**src/rtl/time_pkg.sv**
```systemverilog
// Shared constants and types for the time-mode load block.
// Contents:
//   HEPT_MOD, TRIPL_MOD : default moduli of the heptal and triple fields
//   HEPT_W, TRIPL_W     : field widths
//   state_e             : mode FSM encoding (StRun = 0, StSet = 1)
package time_pkg;

  localparam int unsigned HEPT_MOD  = 7;
  localparam int unsigned TRIPL_MOD = 3;
  localparam int unsigned HEPT_W    = 3;
  localparam int unsigned TRIPL_W   = 2;

  typedef enum logic {
    StRun = 1'b0,
    StSet = 1'b1
  } state_e;

endpackage

```
**src/rtl/time_mode_load_mod_counter.sv**
```systemverilog
// Modulo-N counter with synchronous load. Used for both time fields.
// Ports:
//   clk, rst  : clock, asynchronous active-high reset (count -> 0)
//   inc       : advance by one, wrapping at Modulus-1 -> 0
//   load      : load load_val (takes priority over inc)
//   load_val  : value to load; the caller guarantees it is in range
//   count     : registered count
//   wrap_out  : combinational, high when inc will wrap the count this cycle
module mod_counter #(
  parameter int unsigned Modulus = 7,
  parameter int unsigned Width   = 3
) (
  input  logic             clk,
  input  logic             rst,
  input  logic             inc,
  input  logic             load,
  input  logic [Width-1:0] load_val,
  output logic [Width-1:0] count,
  output logic             wrap_out
);

  localparam logic [Width-1:0] Max = Width'(Modulus - 1);

  logic [Width-1:0] count_q, count_d;
  logic             at_max;

  assign at_max   = (count_q == Max);
  assign wrap_out = inc && at_max;
  assign count    = count_q;

  always_comb begin
    count_d = count_q;
    if (load) begin
      count_d = load_val;
    end else if (inc) begin
      count_d = at_max ? '0 : count_q + 1'b1;
    end
  end

  always_ff @(posedge clk or posedge rst) begin
    if (rst) begin
      count_q <= '0;
    end else begin
      count_q <= count_d;
    end
  end

endmodule

```
**src/rtl/time_mode_load.sv**
```systemverilog
// Time-mode field register with RUN/SET modes.
// In RUN, tick advances the heptal field; its wrap carries into the triple field.
// In SET, ld loads one field (selected by mod) from din after a range check.
// Ports:
//   clk, rst      : clock, asynchronous active-high reset
//   set_en        : 1 requests SET, 0 requests RUN
//   tick          : one-cycle advance pulse (RUN only)
//   mod           : load target, 0 = heptal, 1 = triple
//   ld            : one-cycle load strobe (SET only)
//   din           : load value
//   hept, tripl   : registered fields; {tripl, hept} feeds the output selector
//   ack, err      : registered one-cycle load accepted / rejected pulses
//   wrap          : registered one-cycle pulse when both fields wrap together
//   in_set        : high while in SET
module time_mode_load #(
  parameter int unsigned HEPT_MOD  = time_pkg::HEPT_MOD,
  parameter int unsigned TRIPL_MOD = time_pkg::TRIPL_MOD
) (
  input  logic       clk,
  input  logic       rst,
  input  logic       set_en,
  input  logic       tick,
  input  logic       mod,
  input  logic       ld,
  input  logic [2:0] din,
  output logic [2:0] hept,
  output logic [1:0] tripl,
  output logic       ack,
  output logic       err,
  output logic       wrap,
  output logic       in_set
);

  import time_pkg::*;

  localparam logic [2:0] HeptMax  = 3'(HEPT_MOD - 1);
  localparam logic [1:0] TriplMax = 2'(TRIPL_MOD - 1);

  state_e state_q, state_d;
  logic   ack_q, err_q, wrap_q;
  logic   hept_inc, hept_load, hept_wrap;
  logic   tripl_load, tripl_wrap;
  logic   load_req, load_ok;

  // Mode FSM: inputs are always judged in the current state, so a tick or ld
  // coinciding with a mode change is still honoured by the old mode.
  always_comb begin
    state_d = state_q;
    unique case (state_q)
      StRun: if (set_en)  state_d = StSet;
      StSet: if (!set_en) state_d = StRun;
      default: state_d = StRun;
    endcase
  end

  assign load_req   = (state_q == StSet) && ld;
  assign hept_load  = load_req && !mod && (din <= HeptMax);
  assign tripl_load = load_req && mod && !din[2] && (din[1:0] <= TriplMax);
  assign load_ok    = hept_load || tripl_load;
  assign hept_inc   = (state_q == StRun) && tick;

  mod_counter #(
    .Modulus (HEPT_MOD),
    .Width   (HEPT_W)
  ) u_hept (
    .clk      (clk),
    .rst      (rst),
    .inc      (hept_inc),
    .load     (hept_load),
    .load_val (din),
    .count    (hept),
    .wrap_out (hept_wrap)
  );

  // Triple field advances only on the heptal carry.
  mod_counter #(
    .Modulus (TRIPL_MOD),
    .Width   (TRIPL_W)
  ) u_tripl (
    .clk      (clk),
    .rst      (rst),
    .inc      (hept_wrap),
    .load     (tripl_load),
    .load_val (din[1:0]),
    .count    (tripl),
    .wrap_out (tripl_wrap)
  );

  always_ff @(posedge clk or posedge rst) begin
    if (rst) begin
      state_q <= StRun;
      ack_q   <= 1'b0;
      err_q   <= 1'b0;
      wrap_q  <= 1'b0;
    end else begin
      state_q <= state_d;
      ack_q   <= load_ok;
      err_q   <= load_req && !load_ok;
      wrap_q  <= tripl_wrap;
    end
  end

  assign ack    = ack_q;
  assign err    = err_q;
  assign wrap   = wrap_q;
  assign in_set = (state_q == StSet);

endmodule

```
**config.mk**
```make
export PLATFORM = ihp-sg13g2
export DESIGN_NAME = time_mode_load
export DESIGN_NICKNAME = d
export VERILOG_FILES = /design/src/rtl/time_pkg.sv /design/src/rtl/time_mode_load_mod_counter.sv /design/src/rtl/time_mode_load.sv
export SDC_FILE = /design/constraint.sdc
export NUM_CORES = 1
export LEC_CHECK = 0
export BUFFER_PORTS_ARGS = -buffer_cell sg13g2_buf_2
export CAP_MARGIN = 5
export CORE_AREA = 24 24 87 90
export CTS_CLUSTER_DIAMETER = 120
export CTS_CLUSTER_SIZE = 4
export DETAILED_ROUTE_END_ITERATION = 10
export DIE_AREA = 0 0 111 114
export HOLD_SLACK_MARGIN = 0.1
export PLACE_DENSITY = 0.37
export RECOVER_POWER = 50
export SLEW_MARGIN = 40
export SYNTH_ARGS = -nofsm -noshare
export SYNTH_HDL_FRONTEND = slang
export SYNTH_SLANG_ARGS = --single-unit
```
**constraint.sdc**
```tcl
create_clock -name clk -period 2.6 [get_ports clk]
set_clock_uncertainty 0.2 [all_clocks]
set_input_delay 0.13 -clock clk [delete_from_list [all_inputs] [get_ports clk]]
set_output_delay 0.13 -clock clk [all_outputs]
set_load 0.02 [all_outputs]
```
# After elaboration in Yosys (flattened, before gate mapping)
# Index checks and enable logic that the tools add are counted.
# W data, S select, Z words.
[word_totals]
register_bits = 9
out_inout_bits = 9
[op_classes]
n_mux = 7
eq_ne = 2
addsub = 2
reduce_logical = 16
bitwise = 1
magnitude_cmp = 2
[ops]
columns = ["operator", "count"]
rows = [
  ["$logic_and A1 B1 Y1", 10],
  ["$mux W3", 3],
  ["$mux W2", 3],
  ["$reduce_bool A2 Y1", 2],
  ["$add A3 B1 Y3 const B", 1],
  ["$eq A3 B3 Y1 const B", 1],
  ["$le A3 B3 Y1 const B", 1],
  ["$logic_not A1 Y1", 3],
  ["$add A2 B1 Y2 const B", 1],
  ["$eq A2 B2 Y1 const B", 1],
  ["$le A2 B2 Y1 const B", 1],
  ["$logic_or A1 B1 Y1", 1],
  ["$mux W1", 1],
  ["$not A1 Y1", 1],
]

# Longest topological paths before layout
# Gate-level depths: netlist of run 1.
[logic_depth]
depth_word = 7
ltp_mapped = 5

# By module
# From an unflattened synthesis of run 1, not the netlist that was laid out.
[hier_totals]
cells_unflattened = 55
hier_area_um2 = 852.6
[modules_own_cells]
columns = ["mod", "cells_per_inst", "n_inst", "area_per_inst_um2", "seq_area_each_um2"]
rows = [
  ["time_mode_load", 17, 1, 326.6, 196.0],
  ["mod_counter (u_hept)", 23, 1, 322.9, 147.0],
  ["mod_counter (u_tripl)", 15, 1, 203.1, 98.0],
]

# Worst setup path after synthesis of run 1
# OpenSTA, ideal clock, no wires.
[synth_timing]
kind = "reg-to-reg"
from = "register state_q (netlist: in_set)"
to = "register u_tripl.count_q[0] (netlist: u_tripl.count[0])"
stages_incl_launch_ff = 4
path_buffers = 0
setup_time_ps = 122
path_slack_ps = 1467
arrival_time_ps = 811
path_cell_list = "dfrbpq_1 -> nand2_1 -> nor4_1 -> mux2_1"
[synth_via]
elab_chain_cells = 5
word_cells_on_any_way = 9
[synth_rtl]
columns = ["item", "line_no", "rtl"]
rows = [
  ["start, declared", "time_mode_load.sv:39", "state_e state_q, state_d;"],
  ["start signal, assigned", "time_mode_load.sv:91", "state_q <= StRun;"],
  ["start signal, assigned", "time_mode_load.sv:96", "state_q <= state_d;"],
  ["$logic_and A1 B1 Y1", "time_mode_load.sv:56", "assign load_req = (state_q == StSet) && ld;"],
  ["$logic_and A1 B1 Y1 (3 in a row)", "time_mode_load.sv:58", "assign tripl_load = load_req && mod && !din[2] && (din[1:0] <= TriplMax);"],
  ["$mux W2 / $reduce_bool A2 Y1 (equally long branches)", "n/a", ""],
  ["end signal, assigned", "time_mode_load_mod_counter.sv:44", "count_q <= count_d;"],
  ["end, declared", "time_mode_load_mod_counter.sv:24", "logic [Width-1:0] count_q, count_d;"],
]
# Parallel ways exist; a longest one is shown, timed or not.
# A chain may end at the register's enable or synchronous reset.

# Worst setup path in the final report of run 1
[layout_timing]
from = "input port din[0]"
to = "register u_tripl.count_q[0] (netlist: u_tripl.count[0])"
[layout_via]
elab_chain_cells = 3
word_cells_on_any_way = 4
[layout_rtl]
columns = ["item", "line_no", "rtl"]
rows = [
  ["start, declared", "time_mode_load.sv:25", "input logic [2:0] din,"],
  ["$le A2 B2 Y1", "time_mode_load.sv:58", ""],
  ["$logic_and A1 B1 Y1", "time_mode_load.sv:58", ""],
  ["$mux W2 / $reduce_bool A2 Y1 (equally long branches)", "n/a", ""],
]
# Parallel ways exist; a longest one is shown, timed or not.

==> results of run 1 <==
metrics by stage:
step | utilization (%) | cells | instance area, um^2
global placement | 26.8 | 72 | 1020
global route | 31.5 | 86 | 1200
finish | 31.5 | 86 | 1200
CTS | 31.9 | 86 | 1210
detailed placement | 26.8 | 72 | 1020
floorplan | - | 55 | 864
timing repair:
action | CTS | global route
hold buffers | 10 | 0
resized for setup | 0 | 0
setup buffers | 0 | 0
hold endpoints to repair | 10 | 0
cells by family after synthesis:
kind of cell | Yosys count
flops | 9
buf+inv | 8
compound gates | 12
simple gates | 24
mux | 2
flip-flops by register name (all words and copies together), names as in the netlist:
signal         flops
err                1
in_set             1
wrap               1
u_tripl.count      2
u_hept.count       3
ack                1
synth_stat cells:
| library cell | number | share of area (%) |
|---|---|---|
| dfrbpq_1 | 9 | 51 |
| inv_1 | 7 | 4.4 |
| nor2_1 | 6 | 5.0 |
| a21oi_1 | 5 | 5.3 |
| a21o_1 | 3 | 4.4 |
| nand2_1 | 3 | 2.5 |
| nand3_1 | 3 | 3.2 |
| a22oi_1 | 2 | 2.5 |
| mux2_1 | 2 | 4.2 |
| nor2b_1 | 2 | 2.1 |
| nor4_1 | 2 | 2.5 |
| o21ai_1 | 2 | 2.1 |
| and2_1 | 1 | 1.1 |
| buf_1 | 1 | 0.84 |
| nand2b_1 | 1 | 1.1 |
| nand3b_1 | 1 | 1.5 |
| nand4_1 | 1 | 1.3 |
| nor2b_2 | 1 | 1.5 |
| nor3_1 | 1 | 1.1 |
| or2_1 | 1 | 1.1 |
| or3_1 | 1 | 1.5 |
path summary, 6_finish.rpt:
path	from	endpoint	depth (start not counted)
setup / recovery	din[0]	u_tripl.count[0]$_DFFE_PP0P_	6
hold / removal	u_tripl.count[1]$_DFFE_PP0P_	wrap$_DFF_PP0_	2
setup reg to reg	in_set$_DFF_PP0_	u_tripl.count[0]$_DFFE_PP0P_	4
hold reg to reg	u_tripl.count[1]$_DFFE_PP0P_	wrap$_DFF_PP0_	2
max in group asynchronous	rst	u_hept.count[0]$_DFFE_PP0P_	4
min in group asynchronous	rst	in_set$_DFF_PP0_	3
routing by layer:
metal	vias to the layer above	wire [um]	GRT usage, %
Metal5	-	0	0
Metal4	0	3	0
Metal3	2	727	3.30
Metal2	195	1250	6.90
Metal1	258	-	-
worst max-delay path, stage by stage:
cell	delay, ps
dlygate4sd3_1	360
buf_2	90
and2_1	110
nor4_1	310
mux2_1	230
dlygate4sd3_1	370
cell type report:
cell class	instances	area share (%)
Timing Repair Buffer	28	25.8
Clock buffer	3	2.27
Sequential cell	9	36.8
Clock inverter	1	0.455
Multi-Input combinational cell	38	31.5
Inverter	7	3.18
where the power goes:
group,switching (mW),total (mW),internal [mW]
combinational,0.0678,0.143,0.0752
clock,0.0287,0.0529,0.0240
sequential,0.0281,0.266,0.238
==> run_results.csv, run 1 <==
group,metric,value,unit
outcome,outcome,"complete, no violations",
critical_path,end_kind,"register",
timing,fin_crit,1760,ps
placement,gp_congestion,0.489,
clocking,clk_pin_slew,60,ps
die,num_tap_cells,0,
drt,firstDrtPassIters,2,
yosys,synthMuxAreaShare,4.20,%
clocking,clockBufferDepth,2,
global_routing,grt_max_degree,9,
critical_path,critPathArrivalTime,1610,ps
final_layout,antenna_cells,0,
die,row_count,16,
critical_path,crit_fanout,4,
yosys,yosys.area_share.simple,25.2,%
power,power.leakage,166,nW
yosys,synth_xor_area_share,0,%
clocking,clock_latency,160,ps
final_layout,layout_common_cells,"11 x buf_2, 10 x dlygate4sd3_1, 10 x buf_1",
final_layout,final_layout_size_suffix_gt1_share,14.0,%
global_routing,grt_pass1_wl,3220,um
timing,tightest_slew,376,ps
final_layout,area_growth_syn_to_layout,38.7,%
final_layout,fillers,272,
clocking,numCtsBuffers,3,
yosys,syn_area,864,um^2
final_layout,multi_input_area,377,um^2
die,start_util,22.7,%
timing,setup_viol,0,
final_layout,fin_nets,96,
timing,drv_fanout,0,
yosys,synth-compound-area-share,14.3,%
clocking,clock-sinks,9,
clocking,cts.htree.levels,1,
timing,tns,0,ps
power,total_power,462,uW
global_routing,grtUsageTotal,2.42,%
yosys,ys_ff_latch,9,
critical_path,required,2450,ps
placement,pre_cts_slack,1390,ps
die,coreArea,3800,um^2
critical_path,r2r_setup_slack,1020,ps
placement,port_buffers,17,
yosys,synth_comb_area_leader,"simple AND/OR/NAND/NOR gates",
yosys,synth-seq-area-share,51.1,%
yosys,ys_types,21,
global_routing,antenna_found_initial,0,
drt,drt_iter0_drc,41,
timing,slew-limit-headroom,85.0,%
clocking,root_buffer,"buf_2",
timing,rsz0062_at_grt,"false",
drt,routed_wl,1980,um
yosys,yosys_warnings,1,
critical_path,critPathLaunchType,"input pin",
timing,postLayoutSetupSlackWorst,841,ps
final_layout,mostFrequentLayoutCell,"buf_2",
final_layout,seqCellArea,441,um^2
power,p_per_area,385,nW/um^2
timing,fin_crit_sh,67.7,%
yosys,synthCells,55,
timing,fmax,568,MHz
drt,vias,455,
timing,hold_slack,116,ps
die,die_y,114,um
global_routing,overflow,0,
drt,via_per_inst,5.29,
yosys,syn_area_per_cell,15.7,um^2
yosys,synth_fp_nets,64,
power,ir_drop,0.00153,V
die,die_area,12700,um^2
critical_path,path_class,"in -> reg",
global_routing,grt_pass1_vias,490,
drt,wl_per_cell,23.0,um
worst_hold_path,hp-class,"reg -> reg",
placement,hpwl,1620,um
die,ios,18,
timing,slew_viol_final,0,
drt,drc,0,
run,cap_violations,0,
timing,hold_violations,0,
clocking,cts_tree,"done",
drt,antenna_left,0,
die,die_w,111,um
Power figures use the tool's default switching activity.
==> inputs of run 2 (changes only) <==
--- a/config.mk
+++ b/config.mk
@@ -5,6 +5,7 @@
 export SDC_FILE = /design/constraint.sdc
 export NUM_CORES = 1
 export LEC_CHECK = 0
+export ABC_AREA = 1
 export BUFFER_PORTS_ARGS = -buffer_cell sg13g2_buf_2
 export CAP_MARGIN = 5
 export CORE_AREA = 24 24 87 90
@@ -13,7 +14,7 @@
 export DETAILED_ROUTE_END_ITERATION = 10
 export DIE_AREA = 0 0 111 114
 export HOLD_SLACK_MARGIN = 0.1
-export PLACE_DENSITY = 0.37
+export PLACE_DENSITY = 0.38
 export RECOVER_POWER = 50
 export SLEW_MARGIN = 40
 export SYNTH_ARGS = -nofsm -noshare
==> constraint.sdc (replaced) <==
create_clock -name clk -period 1.7 [get_ports clk]
set_clock_uncertainty 0.2 [all_clocks]
set_input_delay 0.085 -clock clk [delete_from_list [all_inputs] [get_ports clk]]
set_output_delay 0.085 -clock clk [all_outputs]
set_load 0.02 [all_outputs]
==> run_results.csv, run 2 <==
group,metric,value,unit
yosys,ys_ff_latch,9,
timing,tightest_slew,234,ps
clocking,cts_setup_buffers,0,
clocking,cts.htree.levels,1,
power,p_per_area,500,nW/um^2
timing,fmax,681,MHz
die,die_w,111,um
power,pwr-share-clk,13.5,%
critical_path,cpPeakStageDelay,380,ps
final_layout,antenna_cells,0,
final_layout,layout_common_cells,"23 x nand2_1, 12 x dlygate4sd3_1, 11 x buf_2",
power,power.leakage,161,nW
timing,rsz0062_at_grt,"false",
placement,gp_congestion,0.508,
placement,port_buffers,17,
clocking,numCtsBuffers,3,
timing,hold_violations,0,
power,p_sw,177,uW
critical_path,crit_fanout,5,
critical_path,end_kind,"register",
yosys,yosys_warnings,1,
outcome,outcome,"complete, no violations",
clocking,clock_latency,160,ps
drt,wl_per_cell,19.0,um
clocking,clk_pin_slew,60,ps
yosys,synth-seq-area-share,48.3,%
die,start_util,24.0,%
timing,setup_viol,0,
yosys,synth_fp_nets,77,
global_routing,antenna_found_initial,0,
timing,tns,0,ps
clocking,clock-sinks,9,
worst_hold_path,hp-class,"reg -> reg",
yosys,ys_top_cells_by_count,"23 x nand2_1, 9 x dfrbpq_1, 8 x inv_1, 7 x nand3_1, 4 x nor2_1",
final_layout,largest_reg_flops,3,
critical_path,ff2ff_path_depth,7,
final_layout,mostFrequentLayoutCell,"nand2_1",
drt,firstDrtPassIters,4,
drt,drt_iter0_drc,23,
run,cap_violations,0,
final_layout,final_layout_size_suffix_gt1_share,19.6,%
yosys,ys_top_cells_by_area,"dfrbpq_1 48%, nand2_1 18%, nand3_1 7.0%",
die,num_tap_cells,0,
critical_path,path_class,"in -> reg",
yosys,syn_area,913,um^2
final_layout,fillers,273,
power,internal-power,466,uW
drt,drc,0,
yosys,yosys.area.top_type,"dfrbpq_1",
clocking,root_buffer,"buf_2",
critical_path,critPathArrivalTime,1320,ps
timing,slew_viol_final,0,
critical_path,r2r_setup_slack,350,ps
die,coreArea,3800,um^2
clocking,postCtsHoldBufs,12,
worst_hold_path,worst_hold_path.endpoint,"wrap$_DFF_PP0_",
timing,drv_fanout,0,
die,die_y,114,um
global_routing,grt_pass1_wl,3250,um
timing,hold_slack,115,ps
global_routing,grtUsageTotal,2.42,%
drt,antenna_left,0,
drt,via_per_inst,4.81,
critical_path,reg2reg_to,"u_hept.count[0]$_DFFE_PP0P_",
critical_path,timing.rr.start,"in_set$_DFF_PP0_",
yosys,synth_ff_type,"dfrbpq_1",
yosys,ys_types,13,
clocking,cts_tree,"done",
timing,slew-limit-headroom,90.7,%
power,power_frac_comb,27.3,%
critical_path,required,1560,ps
critical_path,cp_top_family,"buffers and inverters",
final_layout,fin_nets,112,
yosys,netlist.area_leader.share,48.3,%
yosys,synthCells,68,
critical_path,critPathLaunchType,"input pin",
die,row_count,16,
worst_hold_path,min_from,"u_tripl.count[0]$_DFFE_PP0P_",
timing,fin_crit,1470,ps
power,p_sw_share,27.5,%
drt,routed_wl,1940,um
yosys,syn_area_per_cell,13.4,um^2
worst_hold_path,whs_path_depth,1,
die,ios,18,
critical_path,slowest_stage,"dlygate4sd3_1",
clocking,clockBufferDepth,2,
global_routing,grt_pass1_vias,560,
critical_path,crit_buf_inv,3,
final_layout,area_growth_syn_to_layout,41.0,%
power,p_seq_share,59.2,%
die,die_area,12700,um^2
placement,hpwl,1610,um
timing,fin_crit_sh,86.3,%
clocking,cts_resized,0,
yosys,synth.most_common_cell,"nand2_1",
final_layout,seqCellArea,441,um^2
drt,vias,491,
global_routing,grt_max_degree,9,
critical_path,crit_path_cell_trace,"dlygate4sd3_1, buf_2, nand2_2, nor2_2, nand2_2, o21ai_1, o21ai_1, dlygate4sd3_1, nand2_1",
final_layout,multi_input_area,406,um^2
power,ir_drop,0.00203,V
global_routing,overflow,0,
[run 2: changes by cell type after synthesis, moves of 3 or more]
cell	delta
a21o_1	-3
a21oi_1	-5
inv_2	+3
nand2_1	+20
nand2_2	+3
nand3_1	+4
[run 2: through the flow]
stage | instances | area [um^2] | power [mW] | util [%] | worst slack [ps]
floorplan | 68 | 913 | 0.489 | - | 719
global placement | 86 | 1070 | 0.562 | 28.2 | 689
detailed placement | 86 | 1070 | 0.558 | 28.2 | 696
CTS | 102 | 1300 | 0.660 | 34.3 | 219
global route | 102 | 1290 | 0.683 | 33.8 | 155
finish | 102 | 1290 | 0.643 | 33.8 | 232
[run 2: worst max-delay path by stage]
stage | start | to | cells after the start
2_1_floorplan | in_set$_DFF_PP0_ | u_tripl.count[0]$_DFFE_PP0P_ | 7
3_3_place_gp | u_hept.count[1]$_DFFE_PP0P_ | u_tripl.count[1]$_DFFE_PP0P_ | 7
3_5_place_dp | in_set$_DFF_PP0_ | u_hept.count[0]$_DFFE_PP0P_ | 7
4_1_cts | ld | u_hept.count[0]$_DFFE_PP0P_ | 9
5_1_grt | ld | u_hept.count[0]$_DFFE_PP0P_ | 9
6_report | ld | u_hept.count[0]$_DFFE_PP0P_ | 9
[run 2: final cells by class]
type	count	share of cell area [%]
sequential	9	34.3
inverter	11	5.08
clock inverter	1	0.423
timing repair buffer	30	26.5
multi-input combinational	48	31.6
clock buffer	3	2.12
[run 2: power by group through the flow]
stage / clock [mW] / combinational [mW] / sequential, mW
after global routing: 0.0999 / 0.198 / 0.386
after CTS: 0.0883 / 0.189 / 0.382
final: 0.0869 / 0.175 / 0.381
after detailed placement: 0 / 0.170 / 0.387
after floorplan: 0 / 0.0815 / 0.407
after global placement: 0 / 0.175 / 0.387
[run 2: kinds of logic (layout without fill, tap and decap cells)]
| kind of cell | after synthesis | count (layout) | share of synthesized area [%] |
|---|---|---|---|
| flops | 9 | 9 | 48.3 |
| compound gates | 3 | 3 | 2.98 |
| buf+inv | 11 | 45 | 7.16 |
| xor+xnor | 1 | 1 | 1.59 |
| simple gates | 44 | 44 | 40.0 |
[run 2: routing by layer]
layer	global-route usage, %	up-vias	wire [um]
Metal1	-	281	-
Metal2	5.59	204	956
Metal3	4.23	6	946
Metal4	0	0	34
Metal5	0	-	0
